--- config.mk ---
export PLATFORM = ihp-sg13g2
export DESIGN_NAME = rr_lock_arbiter_flat
export DESIGN_NICKNAME = d
export VERILOG_FILES = /design/src/rtl/rr_lock_arbiter_if.sv /design/src/rtl/rr_lock_arbiter.sv /design/src/flat_wrapper.sv
export SDC_FILE = /design/constraint.sdc
export NUM_CORES = 1
export LEC_CHECK = 0
export BUFFER_PORTS_ARGS = -buffer_cell sg13g2_buf_2
export CAP_MARGIN = 40
export CORE_AREA = 25 25 88 91
export CTS_CLUSTER_DIAMETER = 40
export DETAILED_ROUTE_END_ITERATION = 16
export DIE_AREA = 0 0 113 116
export GPL_TIMING_DRIVEN = 0
export SLEW_MARGIN = 30
export SYNTH_ARGS = -nofsm -noshare
export SYNTH_HDL_FRONTEND = slang
export SYNTH_SLANG_ARGS = --single-unit
--- constraint.sdc ---
create_clock -name clk -period 2.6 [get_ports clk]
set_clock_uncertainty 0.1 [all_clocks]
set_input_delay 0.13 -clock clk [delete_from_list [all_inputs] [get_ports clk]]
set_output_delay 0.13 -clock clk [all_outputs]
set_load 0.02 [all_outputs]
--- src/rtl/rr_lock_arbiter_if.sv ---
// -----------------------------------------------------------------------------
// rr_lock_arbiter_if
//   Request/grant bundle between the per-app requesters and the round-robin
//   lock arbiter.
//
//   req          requester -> arbiter  one level-sensitive request per app
//   beat_fire    downstream -> arbiter downstream accepted a beat (valid&ready)
//   beat_last    downstream -> arbiter accepted beat is the transfer's last
//   grant        arbiter -> encoder    registered one-hot grant, zero when idle
//   grant_valid  arbiter -> encoder    registered, equals |grant
//
//   master : requester/downstream side (drives req and beat qualifiers)
//   slave  : arbiter side (drives grant and grant_valid)
// -----------------------------------------------------------------------------
interface rr_lock_arbiter_if #(
  parameter int NUM_REQ = 4
);
  logic [NUM_REQ-1:0] req;
  logic               beat_fire;
  logic               beat_last;
  logic [NUM_REQ-1:0] grant;
  logic               grant_valid;

  modport master (
    output req, beat_fire, beat_last,
    input  grant, grant_valid
  );

  modport slave (
    input  req, beat_fire, beat_last,
    output grant, grant_valid
  );
endinterface

--- src/rtl/rr_lock_arbiter.sv ---
// -----------------------------------------------------------------------------
// rr_lock_arbiter
//   Round-robin arbiter whose registered one-hot grant feeds the
//   one-hot-to-select encoder of the shared-channel data mux. A grant is locked
//   for the whole transfer and released only when the last beat is accepted
//   downstream (beat_fire && beat_last). After release the priority pointer
//   moves one past the winner, so the winner has lowest priority next time.
//   One idle cycle separates consecutive transfers; arbitration happens there.
//
//   Parameters
//     NUM_REQ    number of requesters (1, 2, 4 or 8)
//     PTR_WIDTH  priority pointer width, max(1, log2(NUM_REQ))
//
//   Ports
//     clk   system clock, rising edge
//     rst   asynchronous, active-high reset
//     bus   rr_lock_arbiter_if.slave: req, beat_fire, beat_last in;
//           grant, grant_valid out
// -----------------------------------------------------------------------------
module rr_lock_arbiter #(
  parameter int NUM_REQ   = 4,
  parameter int PTR_WIDTH = 2
) (
  input  logic               clk,
  input  logic               rst,
  rr_lock_arbiter_if.slave   bus
);

  typedef enum logic {
    IDLE   = 1'b0,
    LOCKED = 1'b1
  } state_t;

  state_t               state_q, state_d;
  logic [NUM_REQ-1:0]   grant_q, grant_d;
  logic                 grant_valid_q;
  logic [PTR_WIDTH-1:0] ptr_q, ptr_d;
  logic [PTR_WIDTH-1:0] win_q, win_d;
  int                   pick;

  // Returns the index of the first set request found scanning ptr, ptr+1, ...
  // modulo NUM_REQ, or -1 when nothing is requesting. Scanning offsets from
  // the far end back toward ptr lets the nearest candidate overwrite the rest.
  function automatic int rr_pick(input logic [NUM_REQ-1:0]   r,
                                 input logic [PTR_WIDTH-1:0] p);
    int w;
    int cand;
    w = -1;
    for (int k = NUM_REQ - 1; k >= 0; k--) begin
      cand = (int'(p) + k) % NUM_REQ;
      if ((r & (NUM_REQ'(1) << cand)) != '0) begin
        w = cand;
      end
    end
    return w;
  endfunction

  // NOTE: every signal written here gets a default first, so no path through
  // the case leaves a value unassigned and no latch is inferred.
  always_comb begin
    state_d = state_q;
    grant_d = grant_q;
    ptr_d   = ptr_q;
    win_d   = win_q;
    pick    = rr_pick(bus.req, ptr_q);

    case (state_q)
      IDLE: begin
        // beat_fire/beat_last carry no meaning without an owner.
        if (pick >= 0) begin
          grant_d = NUM_REQ'(1) << pick;
          win_d   = PTR_WIDTH'(pick);
          state_d = LOCKED;
        end
      end
      LOCKED: begin
        // Grant is frozen regardless of req; only the accepted last beat
        // ends the transfer.
        if (bus.beat_fire && bus.beat_last) begin
          grant_d = '0;
          ptr_d   = PTR_WIDTH'((int'(win_q) + 1) % NUM_REQ);
          state_d = IDLE;
        end
      end
      default: begin
        grant_d = '0;
        state_d = IDLE;
      end
    endcase
  end

  // NOTE: only control/pointer flops live here (no storage arrays), so all of
  // them are cleared by reset to give a known IDLE state with ptr at 0.
  always_ff @(posedge clk or posedge rst) begin
    if (rst) begin
      state_q       <= IDLE;
      grant_q       <= '0;
      grant_valid_q <= 1'b0;
      ptr_q         <= '0;
      win_q         <= '0;
    end else begin
      // NOTE: non-blocking assignments so every flop samples pre-edge values.
      state_q       <= state_d;
      grant_q       <= grant_d;
      grant_valid_q <= |grant_d;
      ptr_q         <= ptr_d;
      win_q         <= win_d;
    end
  end

  assign bus.grant       = grant_q;
  assign bus.grant_valid = grant_valid_q;

endmodule

--- src/flat_wrapper.sv ---
// flat-port wrapper written by rule: the top's interface ports become plain ports
module rr_lock_arbiter_flat 
#(
  parameter int NUM_REQ   = 4,
  parameter int PTR_WIDTH = 2
)
  (clk, rst, bus_req, bus_beat_fire, bus_beat_last, bus_grant, bus_grant_valid);
  rr_lock_arbiter_if #(.NUM_REQ(NUM_REQ)) bus_i ();
  input  logic clk;
  input  logic rst;
  input wire logic [$bits(bus_i.req)-1:0] bus_req;
  input wire logic [$bits(bus_i.beat_fire)-1:0] bus_beat_fire;
  input wire logic [$bits(bus_i.beat_last)-1:0] bus_beat_last;
  output wire logic [$bits(bus_i.grant)-1:0] bus_grant;
  output wire logic [$bits(bus_i.grant_valid)-1:0] bus_grant_valid;
  assign bus_i.req = bus_req;
  assign bus_i.beat_fire = bus_beat_fire;
  assign bus_i.beat_last = bus_beat_last;
  assign bus_grant = bus_i.grant;
  assign bus_grant_valid = bus_i.grant_valid;
  rr_lock_arbiter #(.NUM_REQ(NUM_REQ), .PTR_WIDTH(PTR_WIDTH)) u_core (.clk(clk), .rst(rst), .bus(bus_i));
endmodule
### Yosys cells after proc, flatten, opt, wreduce, memory -nomap -nowiden

Index checks and enable logic that the tools add are counted.

* add/sub/neg operators: 4
* order comparisons: 1
* shift operators: 5
* multiplexer cells: 10
* bitwise operators: 8
* reductions and logical operators: 11

Operators with widths (count)
* 32-bit 2-to-1 mux: 4
* 1-bit by 32-bit << shifter with 4-bit output (first input constant): 4
* 32-bit by 1-bit greater-or-equal comparator with 1-bit output (second input constant): 1
* 4-bit AND: 4
* 4-bit nonzero test: 4
* 4-bit 2-to-1 mux: 2
* 4-bit one-hot mux with 2 select lines: 1
* 2-bit OR reduction: 3
* 2-bit by 1-bit adder with 2-bit output (second input constant): 2
* 2-bit adder (second input constant): 2
* 2-bit AND reduction: 2
* 4-bit OR reduction: 1
* 1-bit by 2-bit << shifter with 4-bit output (first input constant): 1
* 1-bit AND (first input constant): 3
* 1-bit 2-to-1 mux: 2
* 1-bit one-hot mux with 2 select lines: 1
* 1-bit logical AND: 1
* 1-bit inverter: 1

* bits in registers: 10
* input port bits: 8
* output and inout bits: 5
* logic and storage cells: 44

### Longest topological paths before layout

Gate-level depths: netlist (run 1).

* word-level depth: 14
* mapped depth: 5
* mapped depth without buffers: 5

### Least setup slack after synthesis (run 1)

No wires, ideal clock.

* path type: reg-to-reg
* start point: register u_core.ptr_q[1]
* end point: register u_core.grant_valid_q, in the netlist u_core.bus.grant_valid
* setup time: 0.124 ns
* arrival: 0.877 ns
* data required time: 2.376 ns
* setup slack: 1.499 ns
* cell stages (with the launch flop): 6
* buffers on the path: 0
* period minus slack after synthesis: 1.101 ns
* cell sequence: dfrbpq_1 > mux2_2 > a22oi_1 > o21ai_1 > nor2b_1 > or4_1

* longest elaborated chain between the ends: 14
* elaborated cells on any way between the ends: 30
* those cells by class: add/sub: 3; order compare: 1; shift: 5; mux: 6; bitwise: 7; reduce/logical: 8

RTL lines
* start: declaration: RTL line rr_lock_arbiter.sv:37 `logic [PTR_WIDTH-1:0] ptr_q, ptr_d;`
* start signal: assignment: RTL line rr_lock_arbiter.sv:106 `ptr_q <= ptr_d;`
* 2-bit adder: RTL line rr_lock_arbiter.sv:50 `cand = (int'(p) + k) % NUM_REQ;`
* 2-bit OR reduction (no source line)
* 1-bit AND (no source line)
* 1-bit by 32-bit << shifter with 4-bit output: RTL line rr_lock_arbiter.sv:51 `if ((r & (NUM_REQ'(1) << cand)) != '0) begin`
* 4-bit AND: RTL line rr_lock_arbiter.sv:51
* 4-bit nonzero test: RTL line rr_lock_arbiter.sv:51
* 32-bit 2-to-1 mux (3 in series): RTL line rr_lock_arbiter.sv:51
* 32-bit 2-to-1 mux *: RTL line rr_lock_arbiter.sv:51
* 32-bit by 1-bit greater-or-equal comparator with 1-bit output / 1-bit by 32-bit << shifter with 4-bit output (equally long branches): RTL line rr_lock_arbiter.sv:70, rr_lock_arbiter.sv:71
* 4-bit 2-to-1 mux *: RTL line rr_lock_arbiter.sv:70 `if (pick >= 0) begin`
* 4-bit one-hot mux with 2 select lines *: RTL line rr_lock_arbiter.sv:67 `case (state_q)`
* 4-bit OR reduction *: RTL line rr_lock_arbiter.sv:105 `grant_valid_q <= |grant_d;`
* end signal: assignment: RTL line rr_lock_arbiter.sv:105
* end: declaration: RTL line rr_lock_arbiter.sv:36 `logic grant_valid_q;`

Every way passes the cells marked *; elsewhere a longest branch is shown, timed or not.
A chain may end at the register's enable or synchronous reset.

### Final worst setup path (run 1)

Same ends and word-level chain as after synthesis.

==> results of run 1 <==
-- cells by family after synthesis --
| group | Yosys count | synth area share |
|---|---|---|
| simple gates | 23 | 0.2227 |
| compound gates | 18 | 0.1798 |
| flops | 10 | 0.5010 |
| buf+inv | 7 | 0.04082 |
| mux | 2 | 0.04082 |
| xor+xnor | 1 | 0.01484 |
-- synth_stat cells --
cell	instances
sg13g2_buf_1	1
sg13g2_inv_1	6
sg13g2_dfrbpq_1	10
sg13g2_nand2_1	6
sg13g2_nor4_2	1
sg13g2_xor2_1	1
sg13g2_or4_1	1
sg13g2_o21ai_1	10
sg13g2_nor2b_2	1
sg13g2_a221oi_1	1
sg13g2_or3_1	1
sg13g2_nand2b_1	3
sg13g2_and2_1	1
sg13g2_mux2_2	2
sg13g2_nor2_1	3
sg13g2_a21oi_1	3
sg13g2_nand3_1	1
sg13g2_nor2b_1	3
sg13g2_a22oi_1	4
sg13g2_or2_1	2
-- metal layers --
layer | global-route usage | vias up | share of wire
Metal1 | - | 253 | -
Metal2 | 0.05204 | 201 | 0.55
Metal3 | 0.03499 | 5 | 0.44
Metal4 | 0 | 0 | 0.0070
Metal5 | 0 | - | 0
-- power breakdown --
part	internal, uW	switching [uW]
Sequential	306	27.9
Combinational	94.8	109
Clock	23.0	32.0
-- worst paths after layout --
check | slack, ns | end | cells after the start
max reg2reg | 1.37 | u_core.bus.grant_valid | 5
min in group clk | 0.12 | u_core.ptr_q[1] | 3
max in group asynchronous | 1.99 | u_core.bus.grant[2] | 3
min reg2reg | 0.21 | u_core.ptr_q[0] | 2
max | 1.37 | u_core.bus.grant_valid | 5
min | 0.11 | u_core.ptr_q[1] | 2
-- layout make-up --
class                           count  area [um2]
Sequential cell                    10       489.9
Fill cell                         282        2881
Inverter                            6       32.66
Clock buffer                        3       27.22
Timing Repair Buffer               14       123.4
Multi-Input combinational cell     44       448.2
Buffer                              1       7.258
-- metrics by stage --
step / total power (uW) / cells
detailed placement: 543.0 / 75
floorplan: 477.9 / 61
global placement: 535.3 / 73
global route: 634.6 / 78
finish: 593.1 / 78
CTS: 598.1 / 78
-- flip-flops by register name (all words and copies together), names as in the netlist --
register and cells:
u_core.bus.grant_valid 1, u_core.state_q 1, u_core.win_q 2, u_core.bus.grant 4, u_core.ptr_q 2
-- worst register-to-register path: cells and delay by family (launching register included) --
kind | cells | stage delay, ns
compound gates | 2 | 0.27
flops | 1 | 0.24
mux | 1 | 0.20
simple gates | 2 | 0.31
==> load_flow_metrics.sql, run 1 <==
INSERT INTO impl_metrics (metric_group, metric, value, unit) VALUES
('routing', 'wirelength', '1848', 'um'),
('clock_network', 'worst_skew_pair.late_latency', '0.16', 'ns'),
('job', 'timing.max_cap.violations', '0', ''),
('clock_network', 'cts-htree-levels', '1', ''),
('routing', 'dr_total_vias', '459', ''),
('global_route', 'global_route_overflow', '0', ''),
('global_route', 'antenna_violations_before_repair', '0', ''),
('critical_path', 'worstSetupEndpointType', 'flip-flop', ''),
('finish', 'commonest_cells_after_routing_fill_and_taps_aside', 'sg13g2_buf_2 (15), sg13g2_o21ai_1 (10), sg13g2_dfrbpq_1 (10)', ''),
('yosys', 'synth.ff_latch_count', '10', ''),
('critical_path', 'timing.critical_path.required', '2.55', 'ns'),
('finish', 'share_of_post_route_cells_with_drive_strength_above_1', '0.2436', ''),
('floorplan', 'die_area', '13110', 'um2'),
('critical_path', 'crit_buf_inv', '0', ''),
('floorplan', 'die_h', '116', 'um'),
('critical_path', 'timing.critical_path.arrival', '1.18', 'ns'),
('clock_network', 'clkTransAtPathRegs', '0.06', 'ns'),
('routing', 'drt_iter0_drc', '47', ''),
('routing', 'wirelength_metal2', '1023', 'um'),
('finish', 'most_common_cell_after_layout_fill_and_taps_aside', 'sg13g2_buf_2', ''),
('routing', 'drtPass1Iterations', '4', ''),
('clock_network', 'post_cts_resize_count', '0', ''),
('routing', 'route.metal3.wl', '811', 'um'),
('placement', 'detailed_place.area', '1101', 'um2'),
('clock_network', 'cts.hold.buffers_added', '0', ''),
('yosys', 'yosysTopAreaCell', 'sg13g2_dfrbpq_1', ''),
('floorplan', 'rows', '17', ''),
('global_route', 'grt_pass1_vias', '514', ''),
('placement', 'preCtsSetupSlack', '1.341', 'ns'),
('timing', 'finalHoldWorstSlack', '0.1069', 'ns'),
('clock_network', 'clockBufferDepth', '2', ''),
('clock_network', 'clockRootBuffer', 'sg13g2_buf_2', ''),
('placement', 'gpl.final_weighted_congestion', '0.4703', ''),
('yosys', 'synth-seq-area-share', '0.5010', ''),
('clock_network', 'total_cts_buffers', '3', ''),
('timing', 'timing.fmax', '809.8', 'MHz'),
('timing', 'slew_violations', '0', ''),
('timing', 'max_fanout_violation_count', '0', ''),
('critical_path', 'maximum_single_stage_delay_on_the_critical_path', '0.24', 'ns'),
('yosys', 'synth_area', '978.0', 'um2'),
('status', 'outcome', 'finished clean', ''),
('critical_path', 'cp_cell_sequence', 'mux2_2, a22oi_1, o21ai_1, nor2b_1, or4_1', ''),
('critical_path', 'critical-path-top-delay-family', 'simple AND/OR/NAND/NOR gates', ''),
('critical_path', 'worst_r2r_startpoint', 'u_core.ptr_q[1]', ''),
('routing', 'routed_wire_length_per_instance', '23.69', 'um'),
('yosys', 'synth_cells', '61', ''),
('timing', 'hold_viol', '0', ''),
('timing', 'slew_headroom', '0.8764', ''),
('clock_network', 'postCtsSetupBuffers', '0', ''),
('timing', 'worst_pin_slew', '0.3100', 'ns'),
('routing', 'route.detailed.vias_per_inst', '5.885', ''),
('critical_path', 'crit_path_start', 'u_core.ptr_q[1]', ''),
('timing', 'post_route_setup_slack', '1.365', 'ns'),
('floorplan', 'nWellTaps', '0', ''),
('clock_network', 'cts_sinks', '10', ''),
('yosys', 'syn_nets', '69', ''),
('power_and_ir_drop', 'lkg_pwr', '0.1824', 'uW'),
('power_and_ir_drop', 'p_per_area', '525.6', 'nW/um2'),
('finish', 'layout.cell_area.non_filler', '1129', 'um2'),
('critical_path', 'cp-start-kind', 'flip-flop', ''),
('floorplan', 'initial_utilization', '0.2439', ''),
('timing', 'post-route-min-period', '1.235', 'ns'),
('floorplan', 'core_area', '4010', 'um2'),
('power_and_ir_drop', 'power.ir.vdd_worst', '0.001352', 'V'),
('routing', 'antenna_violating_nets_post_route', '0', ''),
('floorplan', 'die_x', '113', 'um'),
('routing', 'route.detailed.drc', '0', ''),
('timing', 'fin_tns_setup', '0', 'ns'),
('global_route', 'grt_start_max_net_pins', '9', ''),
('clock_network', 'tritoncts', 'done', ''),
('global_route', 'grt_usage', '0.02137', '');
No activity file was read; power rests on OpenSTA's default activity.
==> inputs of run 2 (changes only) <==
ABC_AREA = 1   (was unset)
CORE_AREA = unset   (was 25 25 88 91)
CORE_MARGIN = 25   (was unset)
CORE_UTILIZATION = 30   (was unset)
DIE_AREA = unset   (was 0 0 113 116)
clock period = 1 ns   (was 2.6 ns; I/O delays follow)
==> load_flow_metrics.sql, run 2 <==
INSERT INTO impl_metrics (metric_group, metric, value, unit) VALUES
('yosys', 'yosys.area.top_type_share', '0.3435', ''),
('finish', 'most_common_cell_after_layout_fill_and_taps_aside', 'sg13g2_nand2_2', ''),
('timing', 'post_route_setup_slack', '-0.3812', 'ns'),
('floorplan', 'rows', '17', ''),
('yosys', 'ys.flop_type', 'sg13g2_dfrbpq_1', ''),
('critical_path', 'timing.critical_path.mode_cell', 'sg13g2_nand2_2', ''),
('yosys', 'post_synth_and_or_nand_nor_area_fraction', '0.5293', ''),
('finish', 'numnets_final', '169', ''),
('clock_network', 'cts_sinks', '10', ''),
('yosys', 'synthesized_area_fraction_occupied_by_ao_oa_aoi_and_oai_cells', '0.04453', ''),
('yosys', 'fraction_of_synthesized_area_in_multiplexers', '0', ''),
('critical_path', 'worstSetupEndpointType', 'flip-flop', ''),
('timing', 'finalHoldWorstSlack', '0.04052', 'ns'),
('floorplan', 'ios', '13', ''),
('routing', 'route.detailed.vias_per_inst', '5.219', ''),
('floorplan', 'die_x', '118.9', 'um'),
('timing', 'slew_violations', '0', ''),
('timing', 'max_fanout_violation_count', '0', ''),
('critical_path', 'r2r_setup_slack', '-0.38', 'ns'),
('timing', 'hold_viol', '0', ''),
('global_route', 'grt_first_pass_wirelength', '4687', 'um'),
('critical_path', 'reg2reg_depth', '17', ''),
('yosys', 'synth.area.top_cells', 'sg13g2_dfrbpq_1 (34%), sg13g2_nand2_1 (24%), sg13g2_nand3_1 (7.0%)', ''),
('placement', 'preCtsSetupSlack', '-0.5611', 'ns'),
('critical_path', 'worst-path-max-fanout', '8', ''),
('yosys', 'yosys_warnings', '1', ''),
('critical_path', 'worst_setup_path_endpoint', 'u_core.bus.grant_valid', ''),
('yosys', 'syn_nets', '128', ''),
('finish', 'commonest_cells_after_routing_fill_and_taps_aside', 'sg13g2_nand2_2 (39), sg13g2_buf_1 (19), sg13g2_nand2_1 (17)', ''),
('clock_network', 'clockBufferDepth', '2', ''),
('floorplan', 'die_h', '118.9', 'um'),
('yosys', 'synth.avg_cell_area', '11.88', 'um2'),
('critical_path', 'maximum_single_stage_delay_on_the_critical_path', '0.21', 'ns'),
('finish', 'area.growth.synth_to_final', '43.38', '%'),
('floorplan', 'initial_utilization', '0.3256', ''),
('routing', 'drtPass1Iterations', '4', ''),
('power_and_ir_drop', 'lkg_pwr', '0.1566', 'uW'),
('power_and_ir_drop', 'power.ir.vdd_worst', '0.01208', 'V'),
('critical_path', 'cp_cell_sequence', 'buf_8, buf_16, nand3_1, inv_1, nor2_1, nand2_1, nand2_2, nand2_2, nand2_2, nand2_2, nand2b_2, nand2_1, nand2_2, nand2_2, nand2_2, nor2_2, nand2_2', ''),
('critical_path', 'crit_buf_inv', '3', ''),
('critical_path', 'timing.critical_path.required', '0.95', 'ns'),
('global_route', 'antenna_violations_before_repair', '0', ''),
('yosys', 'synth_commonest_cells', 'sg13g2_nand2_1 (47), sg13g2_nand3_1 (11), sg13g2_dfrbpq_1 (10)', ''),
('routing', 'wirelength', '3068', 'um'),
('critical_path', 'critical-path-top-delay-family', 'simple AND/OR/NAND/NOR gates', ''),
('floorplan', 'core_area', '4380', 'um2'),
('finish', 'share_of_post_route_cells_with_drive_strength_above_1', '0.5250', ''),
('floorplan', 'die_area', '14150', 'um2'),
('global_route', 'grt_pass1_vias', '841', ''),
('critical_path', 'cp.depth', '17', ''),
('global_route', 'global_route_overflow', '0', ''),
('clock_network', 'worst_skew_pair.late_latency', '0.17', 'ns'),
('finish', 'layout.cell_area.non_filler', '2045', 'um2'),
('yosys', 'synth-seq-area-share', '0.3435', ''),
('timing', 'worst_pin_slew', '0.2252', 'ns'),
('yosys', 'combinational_family_with_the_most_area_after_synthesis', 'simple AND/OR/NAND/NOR gates', ''),
('yosys', 'synth.ff_latch_count', '10', ''),
('power_and_ir_drop', 'p_per_area', '1591', 'nW/um2'),
('timing', 'slew_headroom', '0.9102', ''),
('yosys', 'yosysTopAreaCell', 'sg13g2_dfrbpq_1', ''),
('routing', 'dr_total_vias', '835', ''),
('finish', 'largest_reg_flops', '4', ''),
('yosys', 'synth_cells', '120', ''),
('timing', 'timing.fmax', '724.0', 'MHz'),
('placement', 'numPlacedInstances', '135', ''),
('status', 'failed_checks', 'negative setup slack', ''),
('critical_path', 'timing.critical_path.arrival', '1.33', 'ns'),
('routing', 'route.detailed.drc', '0', ''),
('routing', 'antenna_violating_nets_post_route', '0', ''),
('critical_path', 'crit_path_start', 'u_core.ptr_q[1]', ''),
('min_path', 'min-delay-path-class', 'in2async', ''),
('timing', 'post-route-period-util', '1.381', ''),
('floorplan', 'nWellTaps', '0', ''),
('global_route', 'grt_start_max_net_pins', '9', ''),
('placement', 'detailed_place.area', '1571', 'um2'),
('status', 'outcome', 'finished with violations', ''),
('yosys', 'synth_area', '1426', 'um2'),
('placement', 'gpl.final_weighted_congestion', '0.4840', ''),
('critical_path', 'worstReg2RegEnd', 'u_core.bus.grant_valid', ''),
('critical_path', 'critPathSlowestCell', 'sg13g2_dfrbpq_2', ''),
('routing', 'drt_iter0_drc', '48', ''),
('timing', 'setup_repair_after_global_routing_missed_its_margin', 'true', ''),
('clock_network', 'clkTransAtPathRegs', '0.07', 'ns'),
('placement', 'io_buffers', '12', ''),
('job', 'timing.max_cap.violations', '0', ''),
('clock_network', 'cts-htree-levels', '1', ''),
('placement', 'hpwl', '2229', 'um'),
('critical_path', 'setup.worst_path.class', 'reg2reg', ''),
('finish', 'antenna-diode-count', '0', ''),
('yosys', 'yosys.cell_count.top_type', 'sg13g2_nand2_1', ''),
('critical_path', 'cp-start-kind', 'flip-flop', ''),
('timing', 'post-route-min-period', '1.381', 'ns'),
('clock_network', 'total_cts_buffers', '3', ''),
('clock_network', 'tritoncts', 'done', ''),
('finish', 'instances_no_fill', '160', ''),
('critical_path', 'worst_r2r_startpoint', 'u_core.ptr_q[1]', ''),
('global_route', 'grt_usage', '0.02941', ''),
('yosys', 'yosys.cell_types.count', '18', ''),
('yosys', 'post_synth_xor_area_fraction', '0.01018', ''),
('clock_network', 'clockRootBuffer', 'sg13g2_buf_2', ''),
('routing', 'routed_wire_length_per_instance', '19.18', 'um'),
('timing', 'setup_viol', '8', '');
[run 2: per-layer routing]
layer	wire length, um	vias up	GRT usage
Metal1	-	460	-
Metal2	1783	363	0.07577
Metal3	1258	12	0.04540
Metal4	26	0	0
Metal5	0	-	0
[run 2: logic make-up (layout without fill, tap and decap cells)]
group	after synthesis	after routing
DFF	10	10
AOI/OAI and AO/OA	7	7
xor gates and xnor gates	1	1
and+or+nand+nor	90	90
buffers and inverters	12	52
[run 2: how the worst min path moves through the flow]
| stage | slack, ns | from | endpoint | depth (start not counted) |
|---|---|---|---|---|
| final | 0.04 | rst | u_core.bus.grant[2] | 2 |
| after global routing | 0.03 | rst | u_core.bus.grant[3] | 2 |
| after CTS | 0.04 | rst | u_core.bus.grant[3] | 2 |
| after detailed placement | 0.19 | u_core.bus.grant_valid | bus_grant_valid | 1 |
| after global placement | 0.20 | u_core.bus.grant_valid | bus_grant_valid | 1 |
| after floorplan | 0.14 | u_core.bus.grant_valid | bus_grant_valid | 0 |
[run 2: timing repair]
item,4_1_cts,5_1_grt
setup buffers,13,8
resized for setup,26,25
hold buffers,0,0
pin swaps,16,22
endpoints found under the setup margin,8,8
[run 2: power by group]
group / switching (uW) / total [uW] / internal (uW)
sequential: 77.8 / 873 / 795
combinational: 1140 / 2220 / 1080
clock: 87.1 / 158 / 70.9
[run 2: per-stage QoR]
stage / utilization / setup TNS (ns) / power [uW]
after CTS: 0.4258 / -2.252 / 2877
final: 0.4669 / -2.673 / 3253
after floorplan: - / -0.8335 / 1946
after global placement: 0.3538 / -1.718 / 2195
after detailed placement: 0.3587 / -3.362 / 2253
after global routing: 0.4669 / -3.392 / 3489
[run 2: layout make-up]
cell class / count / area (um2)
Inverter: 10 / 70.76
Clock buffer: 4 / 34.47
Multi-Input combinational cell: 98 / 974.3
Timing Repair Buffer: 36 / 424.6
Fill cell: 294 / 2335
Sequential cell: 10 / 493.5
Buffer: 2 / 47.17
